<file path="config.mk">
export PLATFORM = ihp-sg13g2
export DESIGN_NAME = muldiv_ctrl
export DESIGN_NICKNAME = d
export VERILOG_FILES = /design/src/rtl/muldiv_pkg.sv /design/src/rtl/muldiv_wait_counter.sv /design/src/rtl/muldiv_ctrl.sv
export SDC_FILE = /design/constraint.sdc
export NUM_CORES = 1
export LEC_CHECK = 0
export ABC_AREA = 0
export BUFFER_PORTS_ARGS = -buffer_cell sg13g2_buf_2
export CAP_MARGIN = 20
export CORE_AREA = 18 18 81 84
export DETAILED_ROUTE_END_ITERATION = 16
export DIE_AREA = 0 0 99 102
export GPL_TIMING_DRIVEN = 0
export PLACE_DENSITY = 0.79
export RECOVER_POWER = 100
export SETUP_SLACK_MARGIN = 0.4
export SLEW_MARGIN = 20
export SYNTH_ARGS = -nofsm -noshare
export SYNTH_HDL_FRONTEND = slang
export SYNTH_SLANG_ARGS = --single-unit
</file>
<file path="constraint.sdc">
create_clock -name clk -period 2.3 [get_ports clk]
set_input_delay 0 -clock clk [delete_from_list [all_inputs] [get_ports clk]]
set_output_delay 0 -clock clk [all_outputs]
set_load 0.05 [all_outputs]
</file>
<file path="src/rtl/muldiv_pkg.sv">
// muldiv_pkg: shared definitions for the MULT/DIV sequencing controller.
//   state_e            - controller state encoding
//   op_e               - latched operation (MULT=0, DIV=1)
//   TIMEOUT_CYCLES_DEF - default WAIT-state cycle budget before a hang abort
//   cnt_width()        - wait-counter width needed for a given budget
package muldiv_pkg;

    typedef enum logic [2:0] {
        ST_IDLE  = 3'd0,
        ST_START = 3'd1,
        ST_WAIT  = 3'd2,
        ST_WRITE = 3'd3,
        ST_DONE  = 3'd4,
        ST_EXC   = 3'd5
    } state_e;

    typedef enum logic {
        OP_MULT = 1'b0,
        OP_DIV  = 1'b1
    } op_e;

    localparam int unsigned TIMEOUT_CYCLES_DEF = 64;

    function automatic int unsigned cnt_width(input int unsigned n);
        return (n > 1) ? $clog2(n) : 1;
    endfunction

endpackage

</file>
<file path="src/rtl/muldiv_wait_counter.sv">
// wait_counter: cycle counter for the controller's WAIT state.
//   clk     - system clock, rising edge
//   reset   - asynchronous active-low reset
//   clear   - synchronous clear (held while not waiting)
//   enable  - count one per cycle
//   limit   - terminal count
//   expired - count has reached limit (holds there)
module wait_counter #(
    parameter int unsigned WIDTH = 6
) (
    input  logic             clk,
    input  logic             reset,
    input  logic             clear,
    input  logic             enable,
    input  logic [WIDTH-1:0] limit,
    output logic             expired
);

    logic [WIDTH-1:0] r_count;

    always_ff @(posedge clk or negedge reset) begin
        if (!reset) begin
            r_count <= '0;
        end else if (clear) begin
            r_count <= '0;
        end else if (enable && !expired) begin
            r_count <= r_count + 1'b1;
        end
    end

    assign expired = (r_count == limit);

endmodule

</file>
<file path="src/rtl/muldiv_ctrl.sv">
// muldiv_ctrl: sequences one MULT or DIV through an external unit and
// loads HI/LO with its result.
//   clk, reset            - clock (rising edge), async active-low reset
//   req_mult, req_div     - operation requests (MULT wins if both)
//   abort                 - flush; returns to IDLE, suppresses any write
//   divisor               - DIV operand B, checked for zero at accept
//   mult_ready, div_ready - result-valid from the external units
//   mult_start, div_start - one-cycle unit start pulses
//   hi_wr, lo_wr, hilo_sel- HI/LO load strobes and source select (1 = divider)
//   busy                  - operation in flight (START/WAIT/WRITE)
//   done, div_zero, timeout - one-cycle completion / exception pulses
// All outputs are flops; nothing combinational reaches a port.
module muldiv_ctrl
    import muldiv_pkg::*;
#(
    parameter int unsigned TIMEOUT_CYCLES = TIMEOUT_CYCLES_DEF
) (
    input  logic        clk,
    input  logic        reset,
    input  logic        req_mult,
    input  logic        req_div,
    input  logic        abort,
    input  logic [31:0] divisor,
    input  logic        mult_ready,
    input  logic        div_ready,
    output logic        mult_start,
    output logic        div_start,
    output logic        hi_wr,
    output logic        lo_wr,
    output logic        hilo_sel,
    output logic        busy,
    output logic        done,
    output logic        div_zero,
    output logic        timeout
);

    localparam int unsigned CNT_W = cnt_width(TIMEOUT_CYCLES);

    state_e           r_state;
    op_e              r_op;
    logic             r_mult_start;
    logic             r_div_start;
    logic             r_hi_wr;
    logic             r_lo_wr;
    logic             r_hilo_sel;
    logic             r_busy;
    logic             r_done;
    logic             r_div_zero;
    logic             r_timeout;

    logic             w_cnt_clear;
    logic             w_cnt_en;
    logic             w_expired;
    logic             w_sel_ready;
    logic [CNT_W-1:0] w_limit;

    assign w_limit     = CNT_W'(TIMEOUT_CYCLES - 1);
    // Counter is held at zero outside WAIT, so it reads 0 on the first WAIT cycle.
    assign w_cnt_clear = (r_state != ST_WAIT);
    assign w_cnt_en    = (r_state == ST_WAIT);
    assign w_sel_ready = (r_op == OP_DIV) ? div_ready : mult_ready;

    wait_counter #(
        .WIDTH(CNT_W)
    ) u_wait_counter (
        .clk    (clk),
        .reset  (reset),
        .clear  (w_cnt_clear),
        .enable (w_cnt_en),
        .limit  (w_limit),
        .expired(w_expired)
    );

    // Outputs are registered alongside the transition into the state that
    // owns them, so each pulse is visible exactly while that state is held.
    always_ff @(posedge clk or negedge reset) begin
        if (!reset) begin
            r_state      <= ST_IDLE;
            r_op         <= OP_MULT;
            r_mult_start <= 1'b0;
            r_div_start  <= 1'b0;
            r_hi_wr      <= 1'b0;
            r_lo_wr      <= 1'b0;
            r_hilo_sel   <= 1'b0;
            r_busy       <= 1'b0;
            r_done       <= 1'b0;
            r_div_zero   <= 1'b0;
            r_timeout    <= 1'b0;
        end else begin
            r_mult_start <= 1'b0;
            r_div_start  <= 1'b0;
            r_hi_wr      <= 1'b0;
            r_lo_wr      <= 1'b0;
            r_done       <= 1'b0;
            r_div_zero   <= 1'b0;
            r_timeout    <= 1'b0;

            if (abort) begin
                r_state    <= ST_IDLE;
                r_busy     <= 1'b0;
                r_hilo_sel <= 1'b0;
            end else begin
                case (r_state)
                    ST_IDLE: begin
                        if (req_mult) begin
                            r_op         <= OP_MULT;
                            r_state      <= ST_START;
                            r_mult_start <= 1'b1;
                            r_busy       <= 1'b1;
                            r_hilo_sel   <= 1'b0;
                        end else if (req_div) begin
                            if (divisor == '0) begin
                                r_state    <= ST_EXC;
                                r_div_zero <= 1'b1;
                            end else begin
                                r_op        <= OP_DIV;
                                r_state     <= ST_START;
                                r_div_start <= 1'b1;
                                r_busy      <= 1'b1;
                                r_hilo_sel  <= 1'b1;
                            end
                        end
                    end
                    ST_START: begin
                        r_state <= ST_WAIT;
                    end
                    ST_WAIT: begin
                        // Ready on the limit cycle still wins over the timeout.
                        if (w_sel_ready) begin
                            r_state <= ST_WRITE;
                            r_hi_wr <= 1'b1;
                            r_lo_wr <= 1'b1;
                        end else if (w_expired) begin
                            r_state    <= ST_IDLE;
                            r_timeout  <= 1'b1;
                            r_busy     <= 1'b0;
                            r_hilo_sel <= 1'b0;
                        end
                    end
                    ST_WRITE: begin
                        r_state <= ST_DONE;
                        r_done  <= 1'b1;
                        r_busy  <= 1'b0;
                    end
                    ST_DONE: begin
                        r_state    <= ST_IDLE;
                        r_hilo_sel <= 1'b0;
                    end
                    ST_EXC: begin
                        r_state <= ST_IDLE;
                    end
                    default: begin
                        r_state    <= ST_IDLE;
                        r_busy     <= 1'b0;
                        r_hilo_sel <= 1'b0;
                    end
                endcase
            end
        end
    end

    assign mult_start = r_mult_start;
    assign div_start  = r_div_start;
    assign hi_wr      = r_hi_wr;
    assign lo_wr      = r_lo_wr;
    assign hilo_sel   = r_hilo_sel;
    assign busy       = r_busy;
    assign done       = r_done;
    assign div_zero   = r_div_zero;
    assign timeout    = r_timeout;

endmodule

</file>
==> results of run 1 <==
cell type report:
| type | instances | area (µm²) |
|---|---|---|
| Clock inverter | 2 | 10.9 |
| Buffer | 3 | 36.3 |
| Fill cell | 246 | 1860 |
| Timing Repair Buffer | 55 | 495 |
| Clock buffer | 5 | 45.4 |
| Multi-Input combinational cell | 65 | 644 |
| Inverter | 6 | 32.7 |
| Sequential cell | 18 | 882 |
report_power, final:
group          internal [mW]  switching (mW)  total, mW
combinational         0.0817           0.124      0.205
sequential             0.499          0.0235      0.522
clock                 0.0457          0.0675      0.113
total                  0.626           0.215      0.841
path summary, 6_finish.rpt:
path	startpoint	slack (ps)	endpoint	cells after the start
max reg2reg	r_state[1]	850	r_state[2]	7
min in group clk	divisor[18]	100	div_zero	5
min reg2reg	hilo_sel	300	hilo_sel	2
max in group asynchronous	reset	1910	u_wait_counter.r_count[4]	3
max	r_state[1]	850	r_state[2]	7
min	reset	100	u_wait_counter.r_count[5]	2
logic make-up (layout without fill, tap and decap cells):
group / count (synthesis) / in the layout
AO/OA/AOI/OAI: 14 / 14
XOR/XNOR: 3 / 3
buffers and inverters: 9 / 71
flip-flops: 18 / 18
multiplexers: 1 / 1
AND/OR/NAND/NOR: 47 / 47
metrics by stage:
| stage | area, µm² | power, mW |
|---|---|---|
| 2_1_floorplan | 1610 | 0.665 |
| 3_5_place_dp | 2070 | 0.740 |
| 3_3_place_gp | 2030 | 0.726 |
| 5_1_grt | 2150 | 0.887 |
| 4_1_cts | 2180 | 0.855 |
| 6_report | 2150 | 0.841 |
what timing repair did:
action	4_1_cts	5_1_grt
hold buffers	3	0
gates resized for setup	0	0
hold endpoints to repair	3	0
critical path: stages (launching register included):
cell and delay (ps):
dfrbpq_1 180, dlygate4sd2_1 210, buf_1 130, nor4_1 350
nand2b_2 150, nor2_1 140, a21o_1 120, a21oi_1 40
synth_stat cells (all sizes together) (2+ instances only):
| cell type | n | share of area (%) |
|---|---|---|
| a21o | 3 | 2.4 |
| a21oi | 4 | 2.3 |
| and2 | 2 | 1.1 |
| buf | 3 | 2.3 |
| dfrbpq | 18 | 55 |
| inv | 6 | 2.0 |
| nand2 | 3 | 1.4 |
| nand2b | 5 | 3.2 |
| nand3 | 4 | 2.3 |
| nand4 | 3 | 2.0 |
| nor2 | 14 | 6.3 |
| nor3 | 3 | 1.7 |
| nor4 | 9 | 6.8 |
| o21ai | 5 | 2.8 |
| xor2 | 3 | 2.7 |
cells in the final DEF, fill, tap and decap left out, drive strengths merged:
master	count
or3	1
nand2	3
dlygate4sd2	2
o21ai	5
a21o	3
a221oi	1
mux2	1
inv	8
nor2	14
and4	1
nor3	3
a22oi	1
nand2b	5
nand3	4
a21oi	4
nand3b	1
nor2b	1
and2	2
dlygate4sd3	3
xor2	3
dfrbpq	18
buf	58
nand4	3
nor4	9
per-layer routing:
layer   global-route usage (%)  up-vias  wire length [µm]
Metal4                       0        0                42
Metal2                    14.5      391              2050
Metal5                       0        -                 0
Metal3                    8.62       10              1720
Metal1                       -      466                 -
==> results.md, run 1 <==
- Commonest register cell after synthesis: dfrbpq_1
- Fraction of the mapped netlist area in simple logic gates: 27.9%
- Run status: completed
- Num Clock Sinks: 18
- HPWL Detailed: 3.13 mm
- Clock tree from TritonCTS: built
- Peak supply drop: around 1800 µV
- Number of tap cells added at floorplan: 0
- CTS H-tree lvls: 2
- Total of max-cap violations: 0
- Yosys warns: 1
- DR DRC count: 0
- Diodes inserted: 0
- Clock slew at reported path FFs: 50 ps
- Initial Utilization: approximately two fifths
- Total global-route track usage: roughly 5.6%
- Post-Synthesis Net Count: about 130
- Number of core rows: 17
- Sequential share of the synthesized area: 54.9%
- Flip-flop count of the largest register, all copies and words added: 6
- Pre-antenna DRT Iters: 4
- Largest family of logic cells by synthesized area: simple AND/OR/NAND/NOR gates
- Parity-gate share of the synthesized area counting xor and xnor cells: 2.71%
- Final hold slack: 96.5 ps
- Bufs on Longest Clock Path: 2
- Pins over their fanout limit: 0
- Die boundary width: roughly 99 µm
- Leak Pwr: 124 nW
- Violation count after the first detailed-route iteration: 75
- Tightest Pin Transition: 384 ps
- Via count normalized by instance count: ~5.6
- Worst slew margin relative to its limit: 84.7%
- Share of the synthesized area in compound gates (AO/OA/AOI/OAI): 9.03%
- Clock root buffer master: buf_2
- Vias in the first global route: 887
- Setup repair after global routing missed its margin: no
- TritonCTS Buffers: 5
- Sum of overflow across all layers after global routing: 0
- Antenna violations before repair: 0
- Cell count after placement: 144
- Final Net Count: 193
- Routed WL: 3.81 mm
- Number of failing hold endpoints at the final stage: 0
- I/O pin count: 48
- Placer congestion estimate: between 0.6 and 0.7
- Post-synthesis instance area: 1610 µm²
- DP Worst Slack: ~1100 ps
- Number of distinct library cell variants in the gate-level netlist after synthesis: 25
- Max-slew violation count: 0
- Routed length per instance: 24.7 µm
- Setup_tns: 0 ps
- Setup repair bufs after CTS: 0
- Clock insertion delay at the later pin of the skew report: about 190 ps
- IO Port Bufs: 47
- Minimum clock period after layout: between 1000 and 1500 ps
- Proportion of synthesized area in mux cells: 1.24%
- Crit-path max FO: 8
- Register with the most flip-flops: u_wait_counter.r_count
- Cells after Synth: slightly above 90
- Number of flip-flops and latches in the synthesized netlist: 18
- Largest net degree at the start of global routing: 9
- Classification of the worst setup path: flop to flop
- Post-layout utilization of the core: 53.5%
- Wire length of the first global-routing pass: 5.92 mm
- DR vias: 867
- Hold crit path type: input port to asynchronous set/reset pin
- Fmax achieved: between 600 and 700 MHz
- Regs by FF count: u_wait_counter.r_count (6), r_state (3)
- Post-route ant nets: 0
- Startpoint type of the worst setup path: flop
- Final setup violation count: 0
- Worst setup EP type: flop
- Area Overhead vs Synth: 33.5%
- Worst clock skew: 4.30 ps
- Data required time of the worst path: 2380 ps
- Die extent in y: 102 µm
- Layout cell share with drive strength beyond 1: 29.2%
- Number of standard cells in the final layout excluding fillers: 154
- Floorplan core area: 4010 µm²
- Die area: 10100 µm²
- Minimum setup slack in the final design: approximately 850 ps
- Pwr Density: 392 nW/µm²
- Syn_area_per_cell: 17.5 µm²
- Share of the clock period used by the worst path after layout: 62.9%
- Data arrival at the endpoint of the critical path: approximately 1500 ps
No activity file was read; power rests on OpenSTA's default activity.
==> run 2: changes to the inputs <==
Settings changed: ABC_AREA 0 to 1, CORE_AREA 18 18 81 84 to default, CORE_UTILIZATION from default to 43, DIE_AREA 0 0 99 102 to default, PLACE_DENSITY 0.79 to 0.84.
Clock period 2.3 ns to 1.28 ns, I/O delays scaled along.
==> results.md, run 2 <==
- Run status: completed
- Minimum setup slack in the final design: around 270 ps
- Clock slew at reported path FFs: approximately 50 ps
- Data required time of the worst path: ~1400 ps
- Placer congestion estimate: 0.595
- Hold crit path type: input port to flop
- Startpoint type of the worst setup path: flop
- Largest net degree at the start of global routing: 9
- Vias in the first global route: 970
- Yosys warns: 1
- Register with the most flip-flops: u_wait_counter.r_count
- Clock tree from TritonCTS: built
- Die area: 9520 µm²
- Total global-route track usage: 6.14%
- Routed length per instance: roughly 22 µm
- Pre-antenna DRT Iters: 4
- Violation count after the first detailed-route iteration: 63
- Diodes inserted: 0
- Syn_area_per_cell: 14.3 µm²
- Most common cell after layout, fill and taps aside: buf_2
- Setup_tns: 0 ps
- Share of the synthesized area in the top cell type: 52.4%
- Final hold slack: 20.2 ps
- Post-route cell area: 2310 µm²
- Clock root buffer master: buf_2
- Wire length of the first global-routing pass: 6.16 mm
- Worst clock skew: 2.80 ps
- Number of tap cells added at floorplan: 0
- Layout cell share with drive strength beyond 1: 31.6%
- Die extent in y: 97.6 µm
- Tightest Pin Transition: 234 ps
- Flip-flop count of the largest register, all copies and words added: 6
- Cell count after placement: about 170
- Number of failing hold endpoints at the final stage: 0
- IO Port Bufs: 47
- Top area cells in the synthesized netlist: dfrbpq_1 52%, nor2_1 15%, nand2_1 8.6%, nor2_2 3.2%, a21oi_1 2.7%
- Data arrival at the endpoint of the critical path: 1080 ps
- Classification of the worst setup path: flop to flop
- Post-Synthesis Net Count: 157
- Minimum clock period after layout: 1010 ps
- Commonest register cell after synthesis: dfrbpq_1
- HPWL Detailed: roughly 3.2 mm
- DP Worst Slack: 315 ps
- Die boundary width: 97.6 µm
- Fmax achieved: 993 MHz
- Cells after Synth: 118
- Initial Utilization: around 45%
- Post-route ant nets: 0
- Total power: 1.55 mW
- Floorplan core area: between 3000 and 4000 µm²
- TritonCTS Buffers: 5
- Max-slew violation count: 0
- Sum of overflow across all layers after global routing: 0
- CTS H-tree lvls: 2
- Via count normalized by instance count: 5.11
- Number of core rows: 16
- Area Overhead vs Synth: 37.1%
- Post-synthesis instance area: 1680 µm²
- Routed WL: between 4 and 5 mm
- Pwr Density: 671 nW/µm²
- Number of standard cells in the final layout excluding fillers: between 150 and 200
- I/O pin count: 48
- Synth area leader: dfrbpq_1
- Number of distinct library cell variants in the gate-level netlist after synthesis: 16
- Sequential share of the synthesized area: 52.4%
- Placed cell areas: 2120 µm²
- Final Net Count: 229
- Dominant cell by count in the synthesized netlist: nor2_1
- Most frequent cells in the layout: 42 x buf_2, 32 x nor2_1, 27 x buf_1, 22 x nand2_1, 13 x dfrbpq_1
- Post-layout utilization of the core: 61.6%
- DR vias: 971
- Clock insertion delay at the later pin of the skew report: 180 ps
- Worst setup EP type: flop
- Leak Pwr: 98.2 nW
- Bufs on Longest Clock Path: 2
- Total of max-cap violations: 0
- Peak supply drop: ~4600 µV
- Number of flip-flops and latches in the synthesized netlist: 18
- Share of the clock period used by the worst path after layout: slightly below 80%
- Antenna violations before repair: 0
- DR DRC count: 0
- Num Clock Sinks: 18
- Worst slew margin relative to its limit: 90.7%
- Crit-path max FO: 5
- Pins over their fanout limit: 0
- Final setup violation count: 0
- Commonest cells in the netlist: 34 x nor2_1, 20 x nand2_1, 18 x dfrbpq_1
- Regs by FF count: u_wait_counter.r_count (6), r_state (3)
- Setup repair after global routing missed its margin: yes
==> run 2: cells by family (layout without fill, tap and decap cells) <==
group / after synthesis / in the layout / synth area share, %
buffers and inverters: 10 / 82 / 3.45
AND/OR/NAND/NOR: 80 / 80 / 38.5
flip-flops: 18 / 18 / 52.4
AO/OA/AOI/OAI: 10 / 10 / 5.71
==> run 2: repair_timing <==
item                                    4_1_cts  5_1_grt
endpoints found under the hold margin         0        3
hold buffers                                  0        1
gates resized for setup                       6        9
pin swaps                                     3        7
setup buffers                                 9        6
endpoints found under the setup margin        9       11
==> run 2: layout make-up <==
class | count | area, µm²
flip-flops and latches | 18 | 891
fillers | 219 | 1440
multi-input cells | 90 | 748
plain buffers | 1 | 7.26
inverters | 9 | 50.8
clock inverters | 2 | 10.9
clock buffers | 5 | 45.4
repair buffers | 65 | 555
==> run 2: power breakdown <==
group,switching (mW),internal (mW)
Combinational,0.249,0.155
Clock,0.119,0.0822
Sequential,0.0381,0.904
Total,0.406,1.14
==> run 2: worst max-delay path: stages, from the launching register on <==
cell,delay (ps)
dfrbpq_1,190
nor2_1,120
nand2_1,160
nor2_1,110
nand2_1,140
nand3_1,80
nand2_1,50
nand2_1,30
==> run 2: layer usage <==
metal / global-route usage (%) / routed length, µm / vias up
Metal1: - / - / 528
Metal2: 15.6 / 2120 / 414
Metal3: 9.68 / 1830 / 29
Metal4: 0.0526 / 139 / 0
Metal5: 0 / 0 / -
==> run 2: path summary, 6_finish.rpt <==
| check | endpoint | startpoint | cells past startpoint | slack, ps |
|---|---|---|---|---|
| min in group asynchronous | u_wait_counter.r_count[5] | reset | 2 | 260 |
| worst min-delay path | div_zero | req_div | 3 | 20 |
| worst min register to register | u_wait_counter.r_count[3] | u_wait_counter.r_count[3] | 1 | 290 |
| max in group asynchronous | r_state[2] | reset | 3 | 740 |
| worst max-delay path | hilo_sel | r_state[2] | 7 | 270 |
| worst max register to register | hilo_sel | r_state[2] | 7 | 270 |
